[src/rtl/pc_fetch_unit.sv]
// Program-counter stage: holds the fetch PC, selects the next PC and drives the imem req/ack handshake.
// Optional build macro MISALIGN_TRAP_EN: misaligned redirect targets trap to EXC_VECTOR and pulse misalign.
module pc_fetch_unit #(
    parameter logic [31:0] RESET_VECTOR = 32'h0000_0000
`ifdef MISALIGN_TRAP_EN
    ,
    parameter logic [31:0] EXC_VECTOR   = 32'h0000_0080
`endif
) (
    input  logic        clock,
    input  logic        reset,
    input  logic        stall,
    input  logic        branch_taken,
    input  logic [31:0] branch_target,
    input  logic        jump,
    input  logic [25:0] jump_index,
    input  logic        imem_ack,
    output logic        imem_req,
    output logic [31:0] pc,
    output logic [31:0] pc_plus4,
    output logic        fetch_valid,
    output logic [31:0] fetch_count
`ifdef MISALIGN_TRAP_EN
    ,
    output logic        misalign
`endif
);

    localparam int unsigned AW = 32;
    localparam logic [AW-1:0] ALIGN_MASK = 32'hFFFF_FFFC;

    typedef enum logic [1:0] {
        BOOT  = 2'd0,
        FETCH = 2'd1,
        HOLD  = 2'd2
    } state_t;

    state_t          state, state_nxt;
    logic            advance;
    logic            redirect_pending;
    logic [AW-1:0]   redirect_addr;
    logic            redir_now;
    logic            use_redir;
    logic [AW-1:0]   jump_tgt;
    logic [AW-1:0]   redir_tgt;
    logic [AW-1:0]   sel_tgt;
    logic [AW-1:0]   next_pc;
`ifdef MISALIGN_TRAP_EN
    logic            trap;
`endif

    assign pc_plus4 = AW'(pc + 32'd4);

    // State register
    always_ff @(posedge clock or posedge reset) begin
        if (reset) state <= BOOT;
        else       state <= state_nxt;
    end

    // Next state and handshake; the request drops in the very cycle stall rises
    always_comb begin
        state_nxt = state;
        imem_req  = 1'b0;
        advance   = 1'b0;
        case (state)
            BOOT:  state_nxt = stall ? HOLD : FETCH;
            FETCH: begin
                imem_req  = ~stall;
                advance   = imem_ack & ~stall;
                state_nxt = stall ? HOLD : FETCH;
            end
            HOLD:  state_nxt = stall ? HOLD : FETCH;
            default: state_nxt = BOOT;
        endcase
    end

    // Redirect selection: a redirect arriving this cycle beats a pending one, jump beats branch
    always_comb begin
        jump_tgt  = {pc_plus4[31:28], jump_index, 2'b00};
        redir_now = jump | branch_taken;
        redir_tgt = jump ? jump_tgt : branch_target;
        use_redir = redir_now | redirect_pending;
        sel_tgt   = redir_now ? redir_tgt : redirect_addr;
`ifdef MISALIGN_TRAP_EN
        trap      = use_redir & (sel_tgt[1:0] != 2'b00);
        next_pc   = trap ? EXC_VECTOR : (use_redir ? sel_tgt : pc_plus4);
`else
        next_pc   = use_redir ? (sel_tgt & ALIGN_MASK) : pc_plus4;
`endif
    end

    // PC, fetch bookkeeping and the held redirect
    always_ff @(posedge clock or posedge reset) begin
        if (reset) begin
            pc               <= RESET_VECTOR;
            fetch_valid      <= 1'b0;
            fetch_count      <= '0;
            redirect_pending <= 1'b0;
            redirect_addr    <= '0;
`ifdef MISALIGN_TRAP_EN
            misalign         <= 1'b0;
`endif
        end else begin
            fetch_valid <= advance;
`ifdef MISALIGN_TRAP_EN
            misalign    <= advance & trap;
`endif
            if (advance) begin
                pc               <= next_pc;
                fetch_count      <= AW'(fetch_count + 32'd1);
                redirect_pending <= 1'b0;
            end else if (redir_now) begin
                redirect_pending <= 1'b1;
                redirect_addr    <= redir_tgt;
            end
        end
    end

endmodule

[config.mk]
export PLATFORM = asap7
export DESIGN_NAME = pc_fetch_unit
export DESIGN_NICKNAME = d
export VERILOG_FILES = /design/src/rtl/pc_fetch_unit.sv
export SDC_FILE = /design/constraint.sdc
export NUM_CORES = 1
export LEC_CHECK = 0
export BUFFER_PORTS_ARGS = -buffer_cell BUFx2_ASAP7_75t_R
export CAP_MARGIN = 10
export CELL_PAD_IN_SITES_DETAIL_PLACEMENT = 1
export CELL_PAD_IN_SITES_GLOBAL_PLACEMENT = 2
export CORE_MARGIN = 1.2
export CORE_UTILIZATION = 36
export CORNER = TC
export CTS_CLUSTER_SIZE = 8
export DETAILED_ROUTE_END_ITERATION = 7
export GPL_TIMING_DRIVEN = 0
export PLACE_DENSITY = 0.93
export SETUP_SLACK_MARGIN = 30.0
export SYNTH_ARGS = -nofsm -noshare
export SYNTH_HDL_FRONTEND = slang
export SYNTH_SLANG_ARGS = --single-unit
[constraint.sdc]
# times in ps, capacitances in fF
create_clock -name clock -period 480 [get_ports clock]
set_input_delay 72 -clock clock [delete_from_list [all_inputs] [get_ports clock]]
set_output_delay 72 -clock clock [all_outputs]
set_load 1 [all_outputs]
After elaboration in Yosys (flattened, before gate mapping) --
Index checks and enable logic that the tools add are counted.
Storage, ports and cells: register bits after elaboration 100, bits of input ports 64, output and inout port bits 98, word-level logic and storage cells 29
Operators by class: add/subtract/negate cells 2, equal/unequal tests 2, multiplexer cells 9, bitwise operators 5, reduce and logical (&&, ||, !) cells 4
Operator list (count):
- 32-bit two-way mux | 3
- 32-bit by 1-bit adder with 32-bit output (second input constant) | 1
- 32-bit by 3-bit adder with 32-bit output (second input constant) | 1
- 1-bit two-way mux | 4
- 2-bit two-way mux | 2
- 3-bit OR reduction | 1
- 2-bit by 1-bit == test with 1-bit output (second input constant) | 1
- 2-bit == test (second input constant) | 1
- 2-bit logical NOT | 1
- 1-bit inverter | 2
- 1-bit bitwise OR | 2
- 2-bit AND reduction | 1
- 2-bit nonzero test | 1
- 1-bit bitwise AND | 1

Logic depth before layout (Yosys ltp) --
Gate-level depths: netlist of run 1.
depth in word-level cells 5, gate-level depth with buffers 8, mapped depth without buffers 6

Worst setup path after synthesis of run 1 --
No wires, ideal clock.
kind register -> output, start point reg pc[2], end point out pc_plus4[31], data arrival time 318.4 ps, required time 408.0 ps, path slack 89.6 ps, cell stages (with the launch flop) 8, path buffers 2, path through DFFASRHQNx1 OR4x1 BUFx6f OR3x2 OR2x2 BUFx3 NOR3x1 XNOR2x2
Between the ends: cells in the longest elaborated chain, start to end 1
RTL lines:
- start, declared | RTL line 19 | output logic [31:0] pc,
- start signal, assigned | RTL line 109 | pc <= next_pc;
- 32-bit by 3-bit adder with 32-bit output | RTL line 52 | assign pc_plus4 = AW'(pc + 32'd4);
- end, declared | RTL line 20 | output logic [31:0] pc_plus4,
Every way passes these cells.

Worst setup path after layout of run 1 --
start point reg pc[17], end point out pc_plus4[29]
The elaborated chain is that of the path after synthesis.

==> impl_metrics.toml, run 1 <==
[status]
outcome = "completed"

[floorplan]
die_h_um = 18.1
die_x_um = 18.1
initial_core_util = 0.368
num_rows = 57
ios = 162
core_um2 = 240
dieArea_um2 = 327

[worst_hold_path]
hold_path.class = "in -> async"

[critical_path]
r2r_cells = 6
critPathLaunch = "pc[17]"
crit_type = "reg -> out"
critical-path-max-stage-delay_ps = 69
rr_startpoint = "fetch_count[3]"
reg2reg_slack_ps = 114
cp.depth = 7
cp_top_family = "simple AND/OR/NAND/NOR gates"
end_kind = "output pin"
cp_slowest_cell = "DFFASRHQNx1"
timing.critical_path.buf_inv = 2
required_ps = 408
crit_top_cell = "OR4x1"
timing.rr.end = "fetch_count[27]"
crit_fanout = 7
cp_cell_sequence = "OR4x1 > OR4x1 > OR2x2 > BUFx6f > OR3x1 > XNOR2x2 > BUFx3"
start_kind = "flip-flop"
cp-endpoint = "pc_plus4[29]"
worst_ep_arrival_time_ps = 384

[cells_and_area]
syn_to_final_growth_pct = 26.8
drive_above_1_share = 0.413
nNetsFinal = 1001
diodes = 0

[clock_tree]
cts_root_buf = "BUFx4"
cts_made_buffers = 9
cts_tree = "done"
clk_path_buf_depth = 2
cts.sinks = 96
cts_htree_levels = 3
clk_latency_ps = 68
path_clk_slew_ps = 30

[yosys]
ys.flop_type = "DFFASRHQNx1"
synthArstFlopShare = 1.00
syn_area_um2 = 88.4
synth_common_cells = "DFFASRHQNx1, INVx1, AO21x1, OR3x1, NOR2x1"
synth_warnings = 1
synth_top_cell_area_share = 0.412
synth.avg_cell_area_um2 = 0.136
synth_top_area_cell = "DFFASRHQNx1"
netlist_instances = 650
synth_seq_cells = 96
synth.most_common_cell = "DFFASRHQNx1"
synth.distinct_cells = 36
yosysSeqAreaShare = 0.412
synth.top_cells.by_area = "DFFASRHQNx1, XNOR2x2, AO21x1, OR3x1, NOR2x1"

[sta]
fin_worst_skew_ps = 6.11
max_slew.worst_pin.slew_ps = 101
fmaxAchievable_mhz = 2190
hold_viol_final = 0
setup_tns_ps = 0
fin_crit_ps = 456
final_max_slew_viol_count = 0
setup_viol = 0
slew_headroom = 0.685
hold_slack_ps = 14.9
rsz0062_at_grt = "yes"
fin_crit_sh = 0.951
fin_ws_ps = 23.5

[placement]
hpwlAfterDp_mm = 1.99
place_congestion = 0.560
port_buffers = 154
post-place-ws_ps = 42.8

[routing]
vias = 7361
viasPerCell = 6.97
drc = 0
ant_nets = 0
drtIter0Drc = 145
wl_per_cell_um = 2.46
totalWireLength_mm = 2.60
first_pass_iters = 4

[pwr]
power_w = 0.000670
p_comb_frac = 0.402
swShare = 0.355
switching_power_w = 0.000237
p_int_w = 0.000432
clockPowerShare = 0.205
seq_power_share = 0.393
pwr_density_cell_mw_per_mm2 = 5980
power.leakage_nw = 85.5
peakVddDrop_uv = 1980

[global_routing]
grt_usage = 0.0959
grt_pass1_vias = 7046
globalRouteOverflowTotal = 0
grt_pass1_wl_mm = 3.90
grt_max_degree = 42

[run]
maxCapViolCount = 0
area by class of cell:
| class | count | area, um2 |
|---|---|---|
| Buffer | 43 | 3.50 |
| Clock buffer | 14 | 1.52 |
| Clock inverter | 2 | 0.146 |
| Fill cell | 1686 | 128 |
| Inverter | 79 | 3.48 |
| Multi-Input combinational cell | 430 | 45.2 |
| Sequential cell | 96 | 36.4 |
| Tap cell | 114 | 3.32 |
| Tie cell | 100 | 4.37 |
| Timing Repair Buffer | 178 | 14.1 |
kinds of logic (layout without fill, tap and decap cells):
family,after synthesis,in the layout,share of synthesized area
and+or+nand+nor,217,217,0.224
AOI/OAI and AO/OA,168,168,0.204
buffers and inverters,122,316,0.0774
DFF,96,96,0.412
xor gates and xnor gates,45,45,0.0823
other,2,100,0.000990
per-layer routing:
layer,part of all wire,vias to the layer above,track usage,routed length (um)
M1,-,2668,-,-
M2,0.35,4110,0.202,921
M3,0.50,497,0.201,1290
M4,0.12,86,0.0413,301
M5,0.033,0,0.0229,85
M6,0,0,0,0
M7,0,-,0,0
worst reg2reg max path: stages, from the launching register on:
cell         delay, ps
DFFASRHQNx1         79
OR4x1               56
OR4x1               62
OR5x1               64
BUFx6f              29
OR3x1               34
XNOR2x2             29
state kept, by name (all words and copies together), names as in the netlist:
signal and count:
fetch_count 32, fetch_valid 1, pc 30, redirect_addr 30, redirect_pending 1, state 2
what timing repair did:
action | in CTS | in global routing
pin swaps | 9 | 13
hold buffers | 0 | 0
setup endpoints to repair | 14 | 11
gates resized for setup | 6 | 8
setup buffers | 18 | 4
how the worst min path moves through the flow:
stage | endpoint | from | cells after the start
6_report | fetch_count[14] | reset | 2
5_1_grt | fetch_count[15] | reset | 2
4_1_cts | fetch_count[14] | reset | 2
3_5_place_dp | redirect_addr[30] | redirect_addr[30] | 1
3_3_place_gp | redirect_addr[30] | redirect_addr[30] | 1
2_1_floorplan | redirect_addr[30] | redirect_addr[30] | 1
power by group through the flow:
stage | registers, W | logic, W | clock network, W
CTS | 0.000264 | 0.000266 | 0.000139
floorplan | 0.000268 | 0.000164 | 0
detailed placement | 0.000274 | 0.000250 | 0
global route | 0.000266 | 0.000284 | 0.000146
finish | 0.000263 | 0.000269 | 0.000137
global placement | 0.000275 | 0.000246 | 0
cell usage in the layout (no fill, tap or decap), types with 19 or more instances in the layout:
cell type	instances
OAI21x1	28
BUFx2	187
DFFASRHQNx1	96
OR3x1	57
OA21x2	31
AO21x1	59
INVx1	78
XNOR2x2	40
AND2x2	38
TIEHIx1	96
OR2x2	19
BUFx3	28
NOR2x1	47
through the flow:
step                      utilization  instances  cell area [um2]
after floorplan                     -        748             92.7
after global placement          0.446       1016              107
after detailed placement        0.450       1018              108
after CTS                       0.465       1052              112
after global routing            0.467       1056              112
final                           0.467       1056              112
(Power assumes the default switching activity.)
==> run 2: changes to the inputs <==
--- a/config.mk
+++ b/config.mk
@@ -12,6 +12,7 @@
 export CORE_MARGIN = 1.2
 export CORE_UTILIZATION = 36
 export CORNER = TC
+export CTS_BUF_LIST = BUFx16f_ASAP7_75t_R
 export CTS_CLUSTER_SIZE = 8
 export DETAILED_ROUTE_END_ITERATION = 7
 export GPL_TIMING_DRIVEN = 0
==> run 2 against run 1 <==
  * Clock skew decreased by 1.4 ps
  * Via count increased by 0.91%
  * Core utilization rose by 0.30 points
  * First-iteration DRC count shrank 30%
  * Clock power increased by 66%
  * Power increased by 13%
  * Cell count shrank 0.66%
==> impl_metrics.toml, run 2 (same netlist as run 1, synthesis figures left out) <==
[sta]
fin_crit_sh = 0.916
slew_headroom = 0.688
setup_viol = 0
setup_tns_ps = 0
fmaxAchievable_mhz = 2270
max_slew.worst_pin.slew_ps = 99.9
fin_ws_ps = 40.4
hold_viol_final = 0
fin_worst_skew_ps = 4.71
final_max_slew_viol_count = 0
fin_crit_ps = 440
rsz0062_at_grt = "no"

[routing]
first_pass_iters = 4
drc = 0
ant_nets = 0
wl_m3_mm = 1.29
totalWireLength_mm = 2.61
wl_per_cell_um = 2.48
wl_m4_um = 295
viasPerCell = 7.08
m2_length_um = 937
vias = 7428
drtIter0Drc = 102

[floorplan]
num_rows = 57
initial_core_util = 0.368
dieArea_um2 = 327
die_h_um = 18.1
core_um2 = 240
die_x_um = 18.1
ios = 162

[clock_tree]
path_clk_slew_ps = 13
cts_root_buf = "BUFx16f"
postCtsHoldBufs = 0
clk_path_buf_depth = 2
clk_latency_ps = 51
cts_htree_levels = 3
cts_tree = "done"
cts.sinks = 96
cts_made_buffers = 9

[cells_and_area]
syn_to_final_growth_pct = 27.6
fillCellCount = 1674
reg.largest.list = "fetch_count x32, pc x30, redirect_addr x30"
drive_above_1_share = 0.405
largest_reg_flops = 32
final_common_cell = "BUFx2"
largest-register = "fetch_count"
nNetsFinal = 994
diodes = 0
final_cell_mix = "BUFx2, DFFASRHQNx1, TIEHIx1"

[critical_path]
crit_type = "reg -> out"
worst_ep_arrival_time_ps = 368
end_kind = "output pin"
start_kind = "flip-flop"
required_ps = 408
crit_fanout = 10

[pwr]
power.leakage_nw = 86.6
peakVddDrop_uv = 3310
pwr_density_cell_mw_per_mm2 = 6700

[global_routing]
grt_usage = 0.0955
grt_pass1_wl_mm = 3.88
grt_max_degree = 42
grt_pass1_vias = 6982
globalRouteOverflowTotal = 0

[status]
outcome = "completed"

[placement]
hpwlAfterDp_mm = 1.99
port_buffers = 154
post-place-ws_ps = 42.8
place_congestion = 0.560

[worst_hold_path]
hold_path.class = "in -> async"

[run]
maxCapViolCount = 0
==> run 2: through the flow <==
| stage | util | area, um2 | total power (W) | cells | hold slack, ps |
|---|---|---|---|---|---|
| finish | 0.470 | 113 | 0.000755 | 1049 | 37.0 |
| global route | 0.470 | 113 | 0.000781 | 1049 | 37.5 |
| CTS | 0.468 | 112 | 0.000756 | 1044 | 37.4 |
| detailed placement | 0.450 | 108 | 0.000524 | 1018 | 59.2 |
| global placement | 0.446 | 107 | 0.000520 | 1016 | 59.2 |
| floorplan | - | 92.7 | 0.000433 | 748 | 57.3 |
==> run 2: per-layer routing <==
metal,vias to the layer above,track usage,share of wire
M2,4171,0.201,0.36
M5,0,0.0198,0.031
M6,0,0,0
M1,2654,-,-
M3,510,0.202,0.50
M7,-,0,0
M4,93,0.0429,0.11
==> run 2: worst paths after layout <==
kind / start / to / slack [ps] / depth (start not counted)
max reg2reg: fetch_count[3] / fetch_count[27] / 115 / 6
min reg2reg: redirect_addr[30] / redirect_addr[30] / 59 / 1
min in group clock: stall / state[1] / 43 / 2
min: reset / fetch_count[14] / 37 / 2
max: pc[12] / pc_plus4[29] / 40 / 8
max in group asynchronous: reset / redirect_addr[4] / 351 / 3
==> run 2: worst max-delay path, stage by stage (launching register included) <==
cell,delay [ps]
DFFASRHQNx1,54
BUFx3,30
OR4x1,37
OR4x1,52
OR2x2,32
BUFx6f,24
OR3x1,36
XNOR2x2,33
BUFx2,19
==> run 2: cell type report <==
type / count / area [um2] / area share
multi-input cells: 430 / 45.2 / 0.401
tie cells: 100 / 4.37 / 0.0388
well taps: 114 / 3.32 / 0.0295
inverters: 79 / 3.48 / 0.0309
repair buffers: 171 / 13.3 / 0.118
flip-flops and latches: 96 / 36.4 / 0.323
plain buffers: 43 / 3.44 / 0.0305
clock buffers: 9 / 2.89 / 0.0256
clock inverters: 7 / 0.394 / 0.00349
==> run 2: power by group <==
part | internal (W) | total, W | switching [W] | leakage, nW
Sequential | 0.000233 | 0.000267 | 0.0000335 | 16.5
Clock | 0.000132 | 0.000228 | 0.0000956 | 4.94
Combinational | 0.000138 | 0.000261 | 0.000123 | 65.2
Total | 0.000504 | 0.000755 | 0.000252 | 86.6
==> run 2: what timing repair did <==
item	CTS	global route
pin swaps	3	5
cloned	0	0
resized for setup	2	1
setup buffers	10	5
endpoints found under the setup margin	9	3
==> run 3: changes to the inputs <==
==> constraint.sdc (replaced) <==
# times in ps, capacitances in fF
create_clock -name clock -period 480 [get_ports clock]
set_input_delay 96 -clock clock [delete_from_list [all_inputs] [get_ports clock]]
set_output_delay 96 -clock clock [all_outputs]
set_load 1 [all_outputs]
==> run 3 against run 2 <==
  * Combinational power is 4% higher
  * First-iteration DRC count is 28% higher
  * Cell area is 1.3% higher
  * Power is 1.4% higher
  * Clock skew is 0.84 ps higher
  * Hold slack better by 22 ps
  * Critical path type unchanged
  * Global-route usage is 0.12 points higher
  * Critical path depth stayed put
  * Routed wire length is 1.0% higher
  * Flip-flop and latch count stayed put
  * Setup slack worse by 17 ps
  * Sequential share of layout area is 0.40 points lower
==> impl_metrics.toml, run 3 (same netlist as run 1, synthesis figures left out) <==
[placement]
place_congestion = 0.560
placed_area_um2 = 108
hpwlAfterDp_mm = 1.99
port_buffers = 154

[critical_path]
crit_fanout = 7
worst_ep_arrival_time_ps = 360
crit_type = "reg -> out"
end_kind = "output pin"
start_kind = "flip-flop"
required_ps = 384

[sta]
final_max_slew_viol_count = 0
setup_tns_ps = 0
rsz0062_at_grt = "yes"
fin_crit_sh = 0.950
fin_worst_skew_ps = 5.56
fmaxAchievable_mhz = 2190
fin_crit_ps = 456
setup_viol = 0
slew_headroom = 0.688
max_slew.worst_pin.slew_ps = 99.7
hold_viol_final = 0

[cells_and_area]
final_common_cell = "BUFx2"
drive_above_1_share = 0.413
reg.largest.list = "fetch_count x32, pc x30, redirect_addr x30"
largest-register = "fetch_count"
largest_reg_flops = 32
final_cell_mix = "BUFx2, DFFASRHQNx1, TIEHIx1"
nNetsFinal = 1005
final_area_um2 = 114
diodes = 0
syn_to_final_growth_pct = 29.2

[pwr]
power.leakage_nw = 89.7
p_comb_frac = 0.355
peakVddDrop_uv = 3340
seq_power_share = 0.347
pwr_density_cell_mw_per_mm2 = 6710
clockPowerShare = 0.298
power_w = 0.000766
switching_power_w = 0.000255
p_int_w = 0.000511
swShare = 0.333

[global_routing]
grt_pass1_wl_mm = 3.93
grt_max_degree = 42
globalRouteOverflowTotal = 0
grt_pass1_vias = 7056
grt_usage = 0.0967

[floorplan]
ios = 162
dieArea_um2 = 327
die_x_um = 18.1
num_rows = 57
core_um2 = 240
die_h_um = 18.1
initial_core_util = 0.368

[routing]
drc = 0
ant_nets = 0
viasPerCell = 7.03
first_pass_iters = 4
wl_per_cell_um = 2.48
totalWireLength_mm = 2.63
drtIter0Drc = 131
vias = 7452

[worst_hold_path]
hold_path.class = "reg -> reg"

[clock_tree]
postCtsHoldBufs = 0
clk_latency_ps = 51
cts_made_buffers = 9
cts_root_buf = "BUFx16f"
clk_path_buf_depth = 2
cts_tree = "done"
cts.sinks = 96
cts_htree_levels = 3
path_clk_slew_ps = 12

[status]
outcome = "completed"

[run]
maxCapViolCount = 0
[run 3: changes by cell type in the layout (fill, tap and decap cells not counted), sizes merged]
| cell | delta |
|---|---|
| BUF | +11 |
[run 3: repair_timing]
item	4_1_cts	5_1_grt
resized for setup	9	11
setup buffers	22	4
setup endpoints to repair	14	12
gates cloned	0	0
pin swaps	11	15
[run 3: path summary, 6_finish.rpt]
| path | end | slack (ps) | cells past startpoint | start |
|---|---|---|---|---|
| hold reg to reg | redirect_addr[30] | 59 | 1 | redirect_addr[30] |
| min in group asynchronous | fetch_count[14] | 61 | 2 | reset |
| hold / removal | redirect_addr[30] | 59 | 1 | redirect_addr[30] |
| setup reg to reg | fetch_count[27] | 116 | 6 | fetch_count[3] |
| max in group asynchronous | redirect_addr[3] | 327 | 3 | reset |
| setup / recovery | pc_plus4[29] | 24 | 8 | pc[2] |
[run 3: final cells by class]
class,count,area [um2]
Buffer,43,3.50
Clock buffer,9,2.89
Clock inverter,7,0.394
Fill cell,1678,126
Inverter,79,3.48
Multi-Input combinational cell,430,45.2
Sequential cell,96,36.4
Tap cell,114,3.32
Tie cell,100,4.37
Timing Repair Buffer,182,14.6
[run 3: critical path, stage by stage, from the launching register on]
cell and delay (ps):
DFFASRHQNx1 62, OR4x1 44, BUFx6f 20, OR3x2 44, OR2x2 31, BUFx6f 22, OR3x1 33, XNOR2x2 33
BUFx3 18
[run 3: power groups by stage]
stage | Sequential, W | Combinational (W) | Clock, W
floorplan | 0.000268 | 0.000164 | 0
detailed placement | 0.000274 | 0.000250 | 0
global route | 0.000268 | 0.000287 | 0.000236
global placement | 0.000275 | 0.000246 | 0
finish | 0.000266 | 0.000272 | 0.000228
CTS | 0.000265 | 0.000269 | 0.000229
[run 3: per-layer routing]
layer | wire length [um] | up-vias | track usage
M3 | 1310 | 490 | 0.204
M5 | 81 | 0 | 0.0198
M4 | 303 | 102 | 0.0430
M7 | 0 | - | 0
M6 | 0 | 0 | 0
M1 | - | 2676 | -
M2 | 932 | 4184 | 0.204
[run 3: through the flow]
stage	utilization	setup WS (ps)	hold WS [ps]	std cells
floorplan	-	65.6	57.3	748
global placement	0.446	18.8	59.2	1016
detailed placement	0.450	18.8	59.2	1018
CTS	0.473	21.1	59.1	1056
global route	0.476	15.9	61.5	1060
finish	0.476	23.8	59.2	1060
